### config.mk
export PLATFORM = ihp-sg13g2
export DESIGN_NAME = mem_addr_iterator_flat
export DESIGN_NICKNAME = d
export VERILOG_FILES = /design/src/rtl/mem_addr_iterator_pkg.sv /design/src/rtl/mem_addr_iterator_if.sv /design/src/rtl/mem_addr_iterator_pick_first.sv /design/src/rtl/mem_addr_iterator.sv /design/src/flat_wrapper.sv
export SDC_FILE = /design/constraint.sdc
export NUM_CORES = 2
export LEC_CHECK = 0
export ABC_CLOCK_PERIOD_IN_PS = 3490
export BUFFER_PORTS_ARGS = -buffer_cell sg13g2_buf_2
export CORE_MARGIN = 35
export CORE_UTILIZATION = 55
export DETAILED_ROUTE_END_ITERATION = 10
export PLACE_DENSITY = 0.82
export REMOVE_ABC_BUFFERS = 1
export SLEW_MARGIN = 30
export SYNTH_ARGS = -nofsm -noshare
export SYNTH_HDL_FRONTEND = slang
export SYNTH_SLANG_ARGS = --single-unit
export TNS_END_PERCENT = 10
### constraint.sdc
create_clock -name clk -period 3.49 [get_ports clk]
set_input_delay 0.698 -clock clk [delete_from_list [all_inputs] [get_ports clk]]
set_output_delay 0.698 -clock clk [all_outputs]
set_load 0.01 [all_outputs]
### src/rtl/mem_addr_iterator_pkg.sv
// Shared constants, FSM encoding and lane helpers for the LD/ST memory stage-1 address iterator.
package mem_pkg;
  localparam int NUM_THREADS = 8;
  localparam int BLK_OFS_W   = 5;
  localparam int LANE_W      = 32;
  localparam int BLK_ADDR_W  = LANE_W - BLK_OFS_W;
  localparam int IDX_W       = $clog2(NUM_THREADS);
  localparam int BUS_W       = NUM_THREADS * LANE_W;

  typedef enum logic {
    IDLE = 1'b0,
    ITER = 1'b1
  } iter_state_e;

  function automatic logic [LANE_W-1:0] lane_slice(input logic [BUS_W-1:0] bus,
                                                   input logic [IDX_W-1:0] idx);
    return bus[idx*LANE_W +: LANE_W];
  endfunction

  function automatic logic [BLK_ADDR_W-1:0] blk_of(input logic [LANE_W-1:0] addr);
    return addr[LANE_W-1:BLK_OFS_W];
  endfunction
endpackage

### src/rtl/mem_addr_iterator_if.sv
// Bundle between the AGU / memory stage 2 and the stage-1 address iterator.
interface mem_addr_iterator_if;
  import mem_pkg::*;

  logic                  in_valid;
  logic                  in_ready;
  logic                  MemRead;
  logic                  MemWrite;
  logic                  shared_global_bar;
  logic [2:0]            warp_ID;
  logic [1:0]            scb_ID;
  logic [4:0]            reg_addr;
  logic [31:0]           Instr;
  logic [NUM_THREADS-1:0] PAM;
  logic [BUS_W-1:0]      eff_addr;
  logic [BUS_W-1:0]      write_data;
  logic                  stall_i;
  logic                  out_valid;
  logic                  MemRead_o;
  logic                  MemWrite_o;
  logic                  shared_global_bar_o;
  logic [2:0]            warp_ID_o;
  logic [1:0]            scb_ID_o;
  logic [4:0]            reg_addr_o;
  logic [31:0]           Instr_o;
  logic [NUM_THREADS-1:0] PAM_o;
  logic [BUS_W-1:0]      eff_addr_o;
  logic [BUS_W-1:0]      write_data_o;
  logic [BLK_ADDR_W-1:0] addr_sel;
  logic                  last_o;

  // Handshake: an instruction transfers on every cycle with in_valid && in_ready; a pass
  // transfers on every cycle with out_valid && !stall_i, and pass outputs hold while stall_i is high.
  modport slave (
    input  in_valid, MemRead, MemWrite, shared_global_bar, warp_ID, scb_ID, reg_addr,
           Instr, PAM, eff_addr, write_data, stall_i,
    output in_ready, out_valid, MemRead_o, MemWrite_o, shared_global_bar_o, warp_ID_o,
           scb_ID_o, reg_addr_o, Instr_o, PAM_o, eff_addr_o, write_data_o, addr_sel, last_o
  );

  modport master (
    output in_valid, MemRead, MemWrite, shared_global_bar, warp_ID, scb_ID, reg_addr,
           Instr, PAM, eff_addr, write_data, stall_i,
    input  in_ready, out_valid, MemRead_o, MemWrite_o, shared_global_bar_o, warp_ID_o,
           scb_ID_o, reg_addr_o, Instr_o, PAM_o, eff_addr_o, write_data_o, addr_sel, last_o
  );
endinterface

### src/rtl/mem_addr_iterator_pick_first.sv
// Priority encoder: index of the lowest set bit of the remaining-thread mask.
module mem_pick_first
  import mem_pkg::*;
(
  input  logic [NUM_THREADS-1:0] i_remaining,
  output logic [IDX_W-1:0]       o_idx,
  output logic                   o_any
);
  always_comb begin
    o_idx = '0;
    o_any = 1'b0;
    for (int i = NUM_THREADS - 1; i >= 0; i--) begin
      if (i_remaining[i]) begin
        o_idx = IDX_W'(i);
        o_any = 1'b1;
      end
    end
  end
endmodule

### src/rtl/mem_addr_iterator.sv
// Memory stage 1: serialises one warp instruction into one pass per distinct 32-byte block.
// Optional MEM_ITER_PERF_EN adds perf_passes / perf_instrs counters.
module mem_addr_iterator
  import mem_pkg::*;
(
  input  logic                  clk,
  input  logic                  resetb,
  mem_addr_iterator_if.slave    bus,
  output iter_state_e           o_dbg_state
`ifdef MEM_ITER_PERF_EN
  ,
  output logic [31:0]           perf_passes,
  output logic [31:0]           perf_instrs
`endif
);
  iter_state_e            r_state;
  logic [NUM_THREADS-1:0] r_remaining;
  logic                   r_mr, r_mw, r_sgb;
  logic [2:0]             r_warp;
  logic [1:0]             r_scb;
  logic [4:0]             r_reg;
  logic [31:0]            r_instr;
  logic [NUM_THREADS-1:0] r_pam;
  logic [BUS_W-1:0]       r_eff, r_wd;

  logic                   r_out_valid, r_mr_o, r_mw_o, r_sgb_o, r_last;
  logic [2:0]             r_warp_o;
  logic [1:0]             r_scb_o;
  logic [4:0]             r_reg_o;
  logic [31:0]            r_instr_o;
  logic [NUM_THREADS-1:0] r_pam_o;
  logic [BUS_W-1:0]       r_eff_o, r_wd_o;
  logic [BLK_ADDR_W-1:0]  r_addr_sel;

  logic [IDX_W-1:0]       w_k;
  logic                   w_any;
  logic [BLK_ADDR_W-1:0]  w_blk;
  logic [NUM_THREADS-1:0] w_rem_next;
  logic                   w_pass_done;
  logic                   w_in_ready;
  logic                   w_accept;

  mem_pick_first u_pick (
    .i_remaining (r_remaining),
    .o_idx       (w_k),
    .o_any       (w_any)
  );

  // An empty mask still yields one pass, reported as block 0 so stage 2 can release.
  always_comb begin
    w_blk      = w_any ? blk_of(lane_slice(r_eff, w_k)) : '0;
    w_rem_next = r_remaining;
    for (int i = 0; i < NUM_THREADS; i++) begin
      if (blk_of(lane_slice(r_eff, IDX_W'(i))) == w_blk) w_rem_next[i] = 1'b0;
    end
  end

  assign w_pass_done = (w_rem_next == '0);
  assign w_in_ready  = (r_state == IDLE) || (!bus.stall_i && w_pass_done);
  assign w_accept    = bus.in_valid && w_in_ready;

  always_ff @(posedge clk or negedge resetb) begin
    if (!resetb) begin
      r_state     <= IDLE;
      r_remaining <= '0;
      r_mr        <= 1'b0;
      r_mw        <= 1'b0;
      r_sgb       <= 1'b0;
      r_warp      <= '0;
      r_scb       <= '0;
      r_reg       <= '0;
      r_instr     <= '0;
      r_pam       <= '0;
      r_eff       <= '0;
      r_wd        <= '0;
      r_out_valid <= 1'b0;
      r_mr_o      <= 1'b0;
      r_mw_o      <= 1'b0;
      r_sgb_o     <= 1'b0;
      r_last      <= 1'b0;
      r_warp_o    <= '0;
      r_scb_o     <= '0;
      r_reg_o     <= '0;
      r_instr_o   <= '0;
      r_pam_o     <= '0;
      r_eff_o     <= '0;
      r_wd_o      <= '0;
      r_addr_sel  <= '0;
    end else begin
      case (r_state)
        IDLE: if (!bus.stall_i) r_out_valid <= 1'b0;
        ITER: if (!bus.stall_i) begin
          r_out_valid <= 1'b1;
          r_addr_sel  <= w_blk;
          r_last      <= w_pass_done;
          r_mr_o      <= r_mr && w_any;
          r_mw_o      <= r_mw && w_any;
          r_sgb_o     <= r_sgb;
          r_warp_o    <= r_warp;
          r_scb_o     <= r_scb;
          r_reg_o     <= r_reg;
          r_instr_o   <= r_instr;
          r_pam_o     <= r_pam;
          r_eff_o     <= r_eff;
          r_wd_o      <= r_wd;
          r_remaining <= w_rem_next;
          if (w_pass_done && !bus.in_valid) r_state <= IDLE;
        end
        default: r_state <= IDLE;
      endcase
      // Capture overrides the ITER update so the next instruction starts without a bubble.
      if (w_accept) begin
        r_state     <= ITER;
        r_remaining <= bus.PAM;
        r_mr        <= bus.MemRead;
        r_mw        <= bus.MemWrite;
        r_sgb       <= bus.shared_global_bar;
        r_warp      <= bus.warp_ID;
        r_scb       <= bus.scb_ID;
        r_reg       <= bus.reg_addr;
        r_instr     <= bus.Instr;
        r_pam       <= bus.PAM;
        r_eff       <= bus.eff_addr;
        r_wd        <= bus.write_data;
      end
    end
  end

`ifdef MEM_ITER_PERF_EN
  always_ff @(posedge clk or negedge resetb) begin
    if (!resetb) begin
      perf_passes <= '0;
      perf_instrs <= '0;
    end else begin
      if (r_state == ITER && !bus.stall_i) perf_passes <= perf_passes + 32'd1;
      if (w_accept) perf_instrs <= perf_instrs + 32'd1;
    end
  end
`endif

  assign bus.in_ready            = w_in_ready;
  assign bus.out_valid           = r_out_valid;
  assign bus.MemRead_o           = r_mr_o;
  assign bus.MemWrite_o          = r_mw_o;
  assign bus.shared_global_bar_o = r_sgb_o;
  assign bus.warp_ID_o           = r_warp_o;
  assign bus.scb_ID_o            = r_scb_o;
  assign bus.reg_addr_o          = r_reg_o;
  assign bus.Instr_o             = r_instr_o;
  assign bus.PAM_o               = r_pam_o;
  assign bus.eff_addr_o          = r_eff_o;
  assign bus.write_data_o        = r_wd_o;
  assign bus.addr_sel            = r_addr_sel;
  assign bus.last_o              = r_last;
  assign o_dbg_state             = r_state;
endmodule

### src/flat_wrapper.sv
// flat-port wrapper written by rule: the top's interface ports become plain ports
module mem_addr_iterator_flat import mem_pkg::*;
  (clk, resetb, o_dbg_state, bus_in_valid, bus_MemRead, bus_MemWrite, bus_shared_global_bar, bus_warp_ID, bus_scb_ID, bus_reg_addr, bus_Instr, bus_PAM, bus_eff_addr, bus_write_data, bus_stall_i, bus_in_ready, bus_out_valid, bus_MemRead_o, bus_MemWrite_o, bus_shared_global_bar_o, bus_warp_ID_o, bus_scb_ID_o, bus_reg_addr_o, bus_Instr_o, bus_PAM_o, bus_eff_addr_o, bus_write_data_o, bus_addr_sel, bus_last_o);
  mem_addr_iterator_if bus_i ();
  input  logic clk;
  input  logic resetb;
  output iter_state_e o_dbg_state;
  input wire logic [$bits(bus_i.in_valid)-1:0] bus_in_valid;
  input wire logic [$bits(bus_i.MemRead)-1:0] bus_MemRead;
  input wire logic [$bits(bus_i.MemWrite)-1:0] bus_MemWrite;
  input wire logic [$bits(bus_i.shared_global_bar)-1:0] bus_shared_global_bar;
  input wire logic [$bits(bus_i.warp_ID)-1:0] bus_warp_ID;
  input wire logic [$bits(bus_i.scb_ID)-1:0] bus_scb_ID;
  input wire logic [$bits(bus_i.reg_addr)-1:0] bus_reg_addr;
  input wire logic [$bits(bus_i.Instr)-1:0] bus_Instr;
  input wire logic [$bits(bus_i.PAM)-1:0] bus_PAM;
  input wire logic [$bits(bus_i.eff_addr)-1:0] bus_eff_addr;
  input wire logic [$bits(bus_i.write_data)-1:0] bus_write_data;
  input wire logic [$bits(bus_i.stall_i)-1:0] bus_stall_i;
  output wire logic [$bits(bus_i.in_ready)-1:0] bus_in_ready;
  output wire logic [$bits(bus_i.out_valid)-1:0] bus_out_valid;
  output wire logic [$bits(bus_i.MemRead_o)-1:0] bus_MemRead_o;
  output wire logic [$bits(bus_i.MemWrite_o)-1:0] bus_MemWrite_o;
  output wire logic [$bits(bus_i.shared_global_bar_o)-1:0] bus_shared_global_bar_o;
  output wire logic [$bits(bus_i.warp_ID_o)-1:0] bus_warp_ID_o;
  output wire logic [$bits(bus_i.scb_ID_o)-1:0] bus_scb_ID_o;
  output wire logic [$bits(bus_i.reg_addr_o)-1:0] bus_reg_addr_o;
  output wire logic [$bits(bus_i.Instr_o)-1:0] bus_Instr_o;
  output wire logic [$bits(bus_i.PAM_o)-1:0] bus_PAM_o;
  output wire logic [$bits(bus_i.eff_addr_o)-1:0] bus_eff_addr_o;
  output wire logic [$bits(bus_i.write_data_o)-1:0] bus_write_data_o;
  output wire logic [$bits(bus_i.addr_sel)-1:0] bus_addr_sel;
  output wire logic [$bits(bus_i.last_o)-1:0] bus_last_o;
  assign bus_i.in_valid = bus_in_valid;
  assign bus_i.MemRead = bus_MemRead;
  assign bus_i.MemWrite = bus_MemWrite;
  assign bus_i.shared_global_bar = bus_shared_global_bar;
  assign bus_i.warp_ID = bus_warp_ID;
  assign bus_i.scb_ID = bus_scb_ID;
  assign bus_i.reg_addr = bus_reg_addr;
  assign bus_i.Instr = bus_Instr;
  assign bus_i.PAM = bus_PAM;
  assign bus_i.eff_addr = bus_eff_addr;
  assign bus_i.write_data = bus_write_data;
  assign bus_i.stall_i = bus_stall_i;
  assign bus_in_ready = bus_i.in_ready;
  assign bus_out_valid = bus_i.out_valid;
  assign bus_MemRead_o = bus_i.MemRead_o;
  assign bus_MemWrite_o = bus_i.MemWrite_o;
  assign bus_shared_global_bar_o = bus_i.shared_global_bar_o;
  assign bus_warp_ID_o = bus_i.warp_ID_o;
  assign bus_scb_ID_o = bus_i.scb_ID_o;
  assign bus_reg_addr_o = bus_i.reg_addr_o;
  assign bus_Instr_o = bus_i.Instr_o;
  assign bus_PAM_o = bus_i.PAM_o;
  assign bus_eff_addr_o = bus_i.eff_addr_o;
  assign bus_write_data_o = bus_i.write_data_o;
  assign bus_addr_sel = bus_i.addr_sel;
  assign bus_last_o = bus_i.last_o;
  mem_addr_iterator u_core (.clk(clk), .resetb(resetb), .bus(bus_i), .o_dbg_state(o_dbg_state));
endmodule
### ihp-sg13g2_excerpts/config.mk
# Some lines of ihp-sg13g2/config.mk
# A value set with ?= is a default, which the design's own settings replace.
export DONT_USE_CELLS += \
sg13g2_lgcp_1 \
sg13g2_sighold \
sg13g2_slgcp_1 \
sg13g2_dfrbp_2
export IO_PLACER_V ?= Metal2
export IO_PLACER_H ?= Metal3
export CORE_MARGIN ?= 17.5
export PLACE_DENSITY ?= 0.65
export MIN_ROUTING_LAYER    ?= Metal2
export MAX_ROUTING_LAYER    ?= Metal5
### ihp-sg13g2_excerpts/tech.lef
# Some lines of ihp-sg13g2/lef/sg13g2_tech.lef
LAYER Metal1
  TYPE ROUTING ;
  DIRECTION HORIZONTAL ;
  PITCH 0.42 ;
  WIDTH 0.16 ;
END Metal1
LAYER Metal2
  TYPE ROUTING ;
  DIRECTION VERTICAL ;
  PITCH 0.48 ;
  WIDTH 0.20 ;
END Metal2
LAYER Metal3
  TYPE ROUTING ;
  DIRECTION HORIZONTAL ;
  PITCH 0.42 ;
  WIDTH 0.20 ;
END Metal3
LAYER Metal4
  TYPE ROUTING ;
  DIRECTION VERTICAL ;
  PITCH 0.48 ;
  WIDTH 0.20 ;
END Metal4
LAYER Metal5
  TYPE ROUTING ;
  DIRECTION HORIZONTAL ;
  PITCH 0.42 ;
  WIDTH 0.20 ;
END Metal5
# Some lines of ihp-sg13g2/lef/sg13g2_stdcell.lef
SITE CoreSite
  CLASS CORE ;
  SIZE 0.48 BY 3.78 ;
END CoreSite
### ihp-sg13g2_excerpts/setRC.tcl
# Some lines of ihp-sg13g2/setRC.tcl
# kohm/um and pF/um, for estimates until the routed wires are extracted.
set_layer_rc -layer Metal2 -resistance 2.53519E-03 -capacitance 1.69121E-04
set_layer_rc -layer Metal3 -resistance 1.54329E-03 -capacitance 1.82832E-04
set_layer_rc -layer Metal4 -resistance 6.31424E-04 -capacitance 1.66454E-04
set_layer_rc -layer Metal5 -resistance 6.84051E-04 -capacitance 8.57431E-05
set_wire_rc -signal -resistance 2.07259E-03 -capacitance 1.73072E-04
set_wire_rc -clock -resistance 2.48603E-03 -capacitance 1.44812E-04
### ihp-sg13g2_excerpts/cells.lib
/* Excerpt of the cell library that the flow read, with its values unchanged. It holds, for a
   selection of cell families, the type with the most instances after synthesis. Some cells of the
   worst setup path after synthesis are included. Some of that path's arcs have their delay table,
   with only the index points near the path's slews and loads. Where several tables fit an arc's
   edges, the slowest sets its delay; tables that set no delay on this path are left out. Other
   cells, attributes and tables are omitted. */
/* ihp-sg13g2/lib/sg13g2_stdcell_typ_1p20V_25C.lib */
library (sg13g2_stdcell_typ_1p20V_25C) {
  delay_model : table_lookup;
  capacitive_load_unit (1,pf);
  leakage_power_unit : "1pW";
  time_unit : "1ns";
  voltage_unit : "1V";
  nom_temperature : 25;
  nom_voltage : 1.2;
  operating_conditions (sg13g2_stdcell_typ_1p20V_25C) {
    process : 1;
    temperature : 25;
    voltage : 1.2;
  }
  lu_table_template (TIMING_DELAY_7x7ds1) {
    variable_1 : input_net_transition;
    variable_2 : total_output_net_capacitance;
  }
  cell (sg13g2_buf_1) {
    area : 7.2576;
    cell_leakage_power : 110.317;
    pin (X) {
      direction : "output";
      function : "A";
    }
    pin (A) {
      direction : "input";
      capacitance : 0.00226339;
    }
  }
  cell (sg13g2_buf_8) {
    area : 23.5872;
    pin (X) {
      direction : "output";
      function : "A";
      timing () {
        related_pin : "A";
        timing_sense : positive_unate;
        timing_type : combinational;
        cell_fall (TIMING_DELAY_7x7ds1) {
          index_1 ("0.0186, 0.0966, 0.174");
          index_2 ("0.001, 0.1872, 0.312");
          values ( \
            "0.0630408, 0.128584, 0.164302", \
            "0.100198, 0.166951, 0.202729", \
            "0.124937, 0.193854, 0.229647" \
          );
        }
      }
    }
    pin (A) {
      direction : "input";
      capacitance : 0.00856578;
    }
  }
  cell (sg13g2_dfrbpq_1) {
    area : 48.9888;
    cell_leakage_power : 510.516;
    pin (Q) {
      direction : "output";
      function : "IQ";
      timing () {
        related_pin : "CLK";
        timing_sense : non_unate;
        timing_type : rising_edge;
        cell_fall (TIMING_DELAY_7x7ds1) {
          index_1 ("0.0186, 0.0966");
          index_2 ("0.001, 0.0234");
          values ( \
            "0.154285, 0.209118", \
            "0.191894, 0.246853" \
          );
        }
      }
    }
    pin (CLK) {
      direction : "input";
      capacitance : 0.00276968;
    }
    pin (D) {
      direction : "input";
      capacitance : 0.00141962;
    }
    pin (RESET_B) {
      direction : "input";
      capacitance : 0.00508666;
    }
    ff (IQ,IQN) {
      clear : "RESET_B'";
      clocked_on : "CLK";
      next_state : "D";
    }
  }
  cell (sg13g2_mux2_1) {
    area : 18.144;
    cell_leakage_power : 246.339;
    pin (X) {
      direction : "output";
      function : "(!S*A0)+(S*A1)";
      timing () {
        related_pin : "S";
        timing_sense : negative_unate;
        timing_type : combinational;
        when : "(A0 * !A1)";
        cell_fall (TIMING_DELAY_7x7ds1) {
          index_1 ("0.0186, 0.0966");
          index_2 ("0.001, 0.0234");
          values ( \
            "0.138607, 0.204684", \
            "0.171992, 0.237997" \
          );
        }
      }
    }
    pin (A0) {
      direction : "input";
      capacitance : 0.00278055;
    }
    pin (A1) {
      direction : "input";
      capacitance : 0.00288461;
    }
    pin (S) {
      direction : "input";
      capacitance : 0.00505031;
    }
  }
  cell (sg13g2_nand2_1) {
    area : 7.2576;
    pin (Y) {
      direction : "output";
      function : "!(A*B)";
      timing () {
        related_pin : "A";
        timing_sense : negative_unate;
        timing_type : combinational;
        cell_fall (TIMING_DELAY_7x7ds1) {
          index_1 ("0.0966, 0.174");
          index_2 ("0.001, 0.0234");
          values ( \
            "0.0529312, 0.165599", \
            "0.0657727, 0.201198" \
          );
        }
      }
    }
    pin (A) {
      direction : "input";
      capacitance : 0.00288593;
    }
    pin (B) {
      direction : "input";
      capacitance : 0.00297812;
    }
  }
  cell (sg13g2_nor4_1) {
    area : 10.8864;
    pin (Y) {
      direction : "output";
      function : "!(A+B+C+D)";
      timing () {
        related_pin : "A";
        timing_sense : negative_unate;
        timing_type : combinational;
        cell_rise (TIMING_DELAY_7x7ds1) {
          index_1 ("0.0186, 0.0966");
          index_2 ("0.001, 0.0234");
          values ( \
            "0.11587, 0.382602", \
            "0.141161, 0.408673" \
          );
        }
      }
    }
    pin (A) {
      direction : "input";
      capacitance : 0.00298675;
    }
    pin (B) {
      direction : "input";
      capacitance : 0.003003;
    }
    pin (C) {
      direction : "input";
      capacitance : 0.00297233;
    }
    pin (D) {
      direction : "input";
      capacitance : 0.00283259;
    }
  }
  cell (sg13g2_o21ai_1) {
    area : 9.072;
    pin (Y) {
      direction : "output";
      function : "!((A1+A2)*B1)";
      timing () {
        related_pin : "A2";
        timing_sense : negative_unate;
        timing_type : combinational;
        cell_rise (TIMING_DELAY_7x7ds1) {
          index_1 ("0.0186, 0.0966, 0.174");
          index_2 ("0.001, 0.0234");
          values ( \
            "0.0584838, 0.216364", \
            "0.0878974, 0.251992", \
            "0.108542, 0.286795" \
          );
        }
      }
    }
    pin (A1) {
      direction : "input";
      capacitance : 0.00337155;
    }
    pin (A2) {
      direction : "input";
      capacitance : 0.0033406;
    }
    pin (B1) {
      direction : "input";
      capacitance : 0.00320963;
    }
  }
  cell (sg13g2_or2_1) {
    area : 9.072;
    pin (X) {
      direction : "output";
      function : "(A+B)";
      timing () {
        related_pin : "B";
        timing_sense : positive_unate;
        timing_type : combinational;
        cell_fall (TIMING_DELAY_7x7ds1) {
          index_1 ("0.0966, 0.174");
          index_2 ("0.001, 0.0234");
          values ( \
            "0.117977, 0.183621", \
            "0.140645, 0.207804" \
          );
        }
      }
    }
    pin (A) {
      direction : "input";
      capacitance : 0.00246875;
    }
    pin (B) {
      direction : "input";
      capacitance : 0.00229712;
    }
  }
}
== Use of the excerpt's cells after synthesis ==
{| class="wikitable"
|+ Instances and area
! library cell !! number !! area (µm²)
|-
| dfrbpq_1 || 1168 || 57218.9
|-
| mux2_1 || 1159 || 21028.9
|-
| buf_1 || 164 || 1190.2
|-
| o21ai_1 || 139 || 1261.0
|-
| nand2_1 || 95 || 689.5
|-
| nor4_1 || 24 || 261.3
|-
| buf_8 || 21 || 495.3
|-
| or2_1 || 6 || 54.4
|-
| types not in the excerpt (32) || 680 || 10110.4
|-
| total || 3456 || 92310.0
|}

== Cell delays on the worst setup path before layout ==
Ideal clock, no wire load.

* Kind: register -> output
* Clock arrival at the launching flip-flop: 0.0000 ns

{| class="wikitable"
|+ Arc by arc
! library cell !! timing arc !! transitions !! input slew (ns) !! fanout !! load capacitance (pF) !! cell delay (ns)
|-
| dfrbpq_1 || CLK->Q || rise->fall || 0.0000 || 1 || 0.0084 || 0.1635
|-
| buf_8 || A->X || fall->fall || 0.0358 || 7 || 0.0214 || 0.0784
|-
| nand2b_2 || A_N->Y || fall->fall || 0.0242 || 3 || 0.0117 || 0.1112
|-
| a221oi_1 || B1->Y || fall->rise || 0.0511 || 1 || 0.0087 || 0.1761
|-
| buf_8 || A->X || rise->rise || 0.1769 || 8 || 0.0516 || 0.1396
|-
| buf_8 || A->X || rise->rise || 0.0453 || 10 || 0.0546 || 0.0899
|-
| buf_8 || A->X || rise->rise || 0.0413 || 10 || 0.0449 || 0.0841
|-
| mux2_1 || S->X || rise->fall || 0.0365 || 1 || 0.0029 || 0.1520
|-
| a221oi_1 || B1->Y || fall->rise || 0.0358 || 1 || 0.0029 || 0.1186
|-
| nand2_1 || A->Y || rise->fall || 0.1079 || 1 || 0.0026 || 0.0630
|-
| buf_2 || A->X || fall->fall || 0.0441 || 8 || 0.0382 || 0.1233
|-
| xor2_1 || B->X || fall->fall || 0.0699 || 1 || 0.0030 || 0.1071
|-
| nor4_1 || A->Y || fall->rise || 0.0515 || 1 || 0.0031 || 0.1516
|-
| nand4_1 || B->Y || rise->fall || 0.1168 || 1 || 0.0032 || 0.1199
|-
| o21ai_1 || A2->Y || fall->rise || 0.0836 || 2 || 0.0061 || 0.1202
|-
| nand4_1 || D->Y || rise->fall || 0.1040 || 2 || 0.0076 || 0.1640
|-
| or2_1 || B->X || fall->fall || 0.1295 || 2 || 0.0064 || 0.1437
|-
| o21ai_1 || A2->Y || fall->rise || 0.0404 || 2 || 0.0131 || 0.1529
|}

* Arrival: 2.2590 ns
* Data required time: 2.7920 ns
* Setup slack: 0.5330 ns

==> metrics.md <==
| Metric | Value |
|---|---|
| Register area share after synthesis | `61.99%` |
| Share of cells above drive strength 1 | `31.93%` |
| Num Clock Sinks | `1168` |
| R2r setup slk | `-120 ps` |
| Die outline width | `479.7 µm` |
| Worst Skew | `34.73 ps` |
| Max-fanout violation count | `1` |
| Maximum number of pins on one net before global-route repair | `17` |
| HPWL after DPL | `214200 µm` |
| Gate Count Post-Synth | `3456` |
| Reg clk slew, reported paths | `30 ps` |
| Slew at the pin with the worst max-slew slack | `431.5 ps` |
| Top FF cell, synth | `dfrbpq_1` |
| Clock Tree Buf Depth | `4` |
| Vias per cell | `6.897` |
| WL per Instance | `51.16 µm` |
| Metal3 routed WL | `117900 µm` |
| CTS root buffer | `buf_16` |
| Antenna viol nets, final | `0` |
| Dpl ws | `-973.1 ps` |
| Critical path class | `flip-flop to primary output` |
| Period utilization | `116.5%` |
| Synth cell types | `40` |
| Synth Warn # | `1` |
| H-tree depth | `5` |
| WP data arrival | `3370 ps` |
| DR iter-0 viols | `2797` |
| Via Count | `35800` |
| Tap cells | `0` |
| Lkg Pwr | `4290 nW` |
| Core area | `165600 µm²` |
| Area growth syn-to-layout | `25.16%` |
| IO Count | `1165` |
| Crit-path max FO | `8` |
| Hold Path Stages | `2` |
| Hold-fix buffers, CTS | `0` |
| Initial core utilization | `55.74%` |
| Comb pwr share | `14.8%` |
| Worst-Skew Late Latency | `440 ps` |
| Sequential Power Share | `53.7%` |
| Worst hold path class | `flip-flop to flip-flop` |
| Crit end category | `primary output` |
| First-pass GRT wire length | `349500 µm` |
| Routability cong. | `0.6456` |
| VDD IR max | `0.006863 V` |
| Final global-route overflow total | `0` |
| Metal4 usage | `0.6860%` |
| Switching Fraction | `20.74%` |
| Overall Power | `40.97 mW` |
| Startpoint types | `flip-flop` |
| Row cnt | `107` |
| Cell Int Power | `32.47 mW` |
| Port bufs | `1164` |
| Net count, final | `5747` |
| DR WL Metal4 | `11500 µm` |
| Die height | `479.7 µm` |
| Metal2 Track Usage GR | `33.74%` |
| DR pass1 iterations | `5` |
| Grt Metal3 use | `22.75%` |
| RSZ-0062 raised after global routing | `true` |
| Detailed Route WL | `265600 µm` |
| Psw | `8.496 mW` |
| Final Slew Violations | `0` |
| Drt drc | `0` |
| Synth Register Bits | `1168` |
| Rel. slew slack | `82.79%` |
| Max Clk Rate | `0.2459 GHz` |
| Final worst setup slack | `-576.2 ps` |
| Vias in the first global route | `36190` |
| Final Hold Viols | `0` |
| # setup viols final | `384` |
| Power Density | `354.6 nW/µm²` |
| Busiest grt layer | `Metal2` |
| Total GRT Usage | `14.03%` |
| CP required | `2790 ps` |
| R2R depth | `23` |
| DIE AREA | `230100 µm²` |
| Inserted Clock Buffers | `195` |
| Status | `complete, but fails checks` |
| Synth Area per Inst | `26.71 µm²` |
| Clock power share | `31.5%` |
| Final Core Density | `69.77%` |
| Mapped cell area | `92310 µm²` |
| Max cap viols | `0` |
| Initial antenna violation count | `2` |
| CTS tree | `built` |
| Minimum clock period | `4066 ps` |
| Wl on Metal2 | `136000 µm` |
| Failing checks | `fanout limit, setup timing` |
==> worst max-delay path, cell delays in order, from the launching register on <==
cell and delay, ps:
dfrbpq_1 180, nand2b_2 120, a221oi_1 230, buf_8 160
buf_8 100, buf_1 110, mux2_1 180, o21ai_1 180
buf_2 170, a21oi_1 80, nand2b_1 120, nor4_2 150
nand4_1 220, o21ai_1 210, nand4_1 180, or2_1 200
o21ai_1 120, buf_2 140, buf_8 90
==> stage by stage <==
stage	area [µm²]	hold WS, ps	std cells	TNS (ps)
4_1_cts	113800	284.3	5160	-74340
3_3_place_gp	102800	271.1	4891	-103990
5_1_grt	115500	225.1	5191	-92730
2_1_floorplan	86770	266.4	3133	-8681310
6_report	115500	285.1	5191	-15800
3_5_place_dp	102800	276.7	4895	-259250
==> cell usage in the layout (no fill, tap or decap), types with 2 or more instances in the layout <==
master,n
nor2b_1,9
and2_1,10
nand3b_1,10
nor4_1,13
xnor2_1,56
nand2_1,93
a221oi_1,23
nor2_1,33
a21oi_1,47
or2_1,6
buf_16,267
mux2_1,1159
nor2b_2,2
a21o_1,16
xor2_1,96
buf_1,454
inv_2,2
o21ai_1,139
nand2_2,8
buf_8,63
nor3_1,21
nor2_2,5
inv_1,38
and4_1,13
buf_2,1246
nor4_2,24
and3_1,5
nand4_1,34
nor3_2,4
nand2b_1,8
a22oi_1,32
dfrbpq_1,1167
nand2b_2,3
or4_1,5
nand3_1,44
buf_4,27
a21oi_2,3
==> power by group through the flow <==
stage	registers [mW]	logic (mW)	clock network [mW]
final	22.0	6.05	12.9
after global routing	22.2	6.39	13.4
after CTS	22.0	5.87	12.8
after detailed placement	22.1	5.69	0
after global placement	22.0	5.60	0
after floorplan	21.9	3.58	0
==> synth_stat cells (all sizes together), types with 11 or more instances <==
cell	count	area share [%]
nand3	44	0.43
nor2b	11	0.11
nor2	38	0.31
o21ai	139	1.4
dfrbpq	1168	62
nand2	101	0.82
nand2b	11	0.13
a21oi	50	0.50
mux2	1160	23
a21o	16	0.22
inv	40	0.24
nor4	37	0.59
a221oi	23	0.36
nand4	34	0.40
buf	323	6.0
and4	13	0.20
nor3	25	0.25
xor2	96	1.5
xnor2	56	0.88
a22oi	32	0.38
==> final cells by class <==
cell class,count,area (µm²)
sequential,1168,57220
inverter,40,221.4
multi-input combinational,1925,29500
clock buffer,209,9480
timing repair buffer,1848,19110
fill,6485,50060
antenna,1,5.443
==> cells by family (layout without fill, tap and decap cells) <==
kind of cell	Yosys count	after routing	synth area share, %
multiplexers	1161	1161	22.84
flip-flops	1168	1168	61.99
XOR/XNOR	152	152	2.390
AND/OR/NAND/NOR	352	352	3.717
AO/OA/AOI/OAI	260	260	2.827
other	0	1	0
buffers and inverters	363	2097	6.237
==> layer usage <==
metal	vias up	part of all wire, %
Metal3	1389	44
Metal2	17770	51
Metal4	28	4.3
Metal5	-	0.064
Metal1	16620	-
==> timing repair <==
action,4_1_cts,5_1_grt
setup endpoints to repair,568,574
setup buffers,70,48
endpoints found under the hold margin,0,0
pin swaps,42,46
gates resized for setup,126,154
==> final timing paths <==
path / end / from
max reg2reg: u_core.r_eff[73] / u_core.r_remaining[6]
min: u_core.bus.eff_addr_o[242] / u_core.bus.eff_addr_o[242]
max in group asynchronous: u_core.r_eff[34] / resetb
min reg2reg: u_core.bus.eff_addr_o[242] / u_core.bus.eff_addr_o[242]
min in group asynchronous: u_core.r_eff[236] / resetb
max: bus_in_ready / u_core.r_remaining[6]
Note: power is estimated with default switching activity, not from simulation.
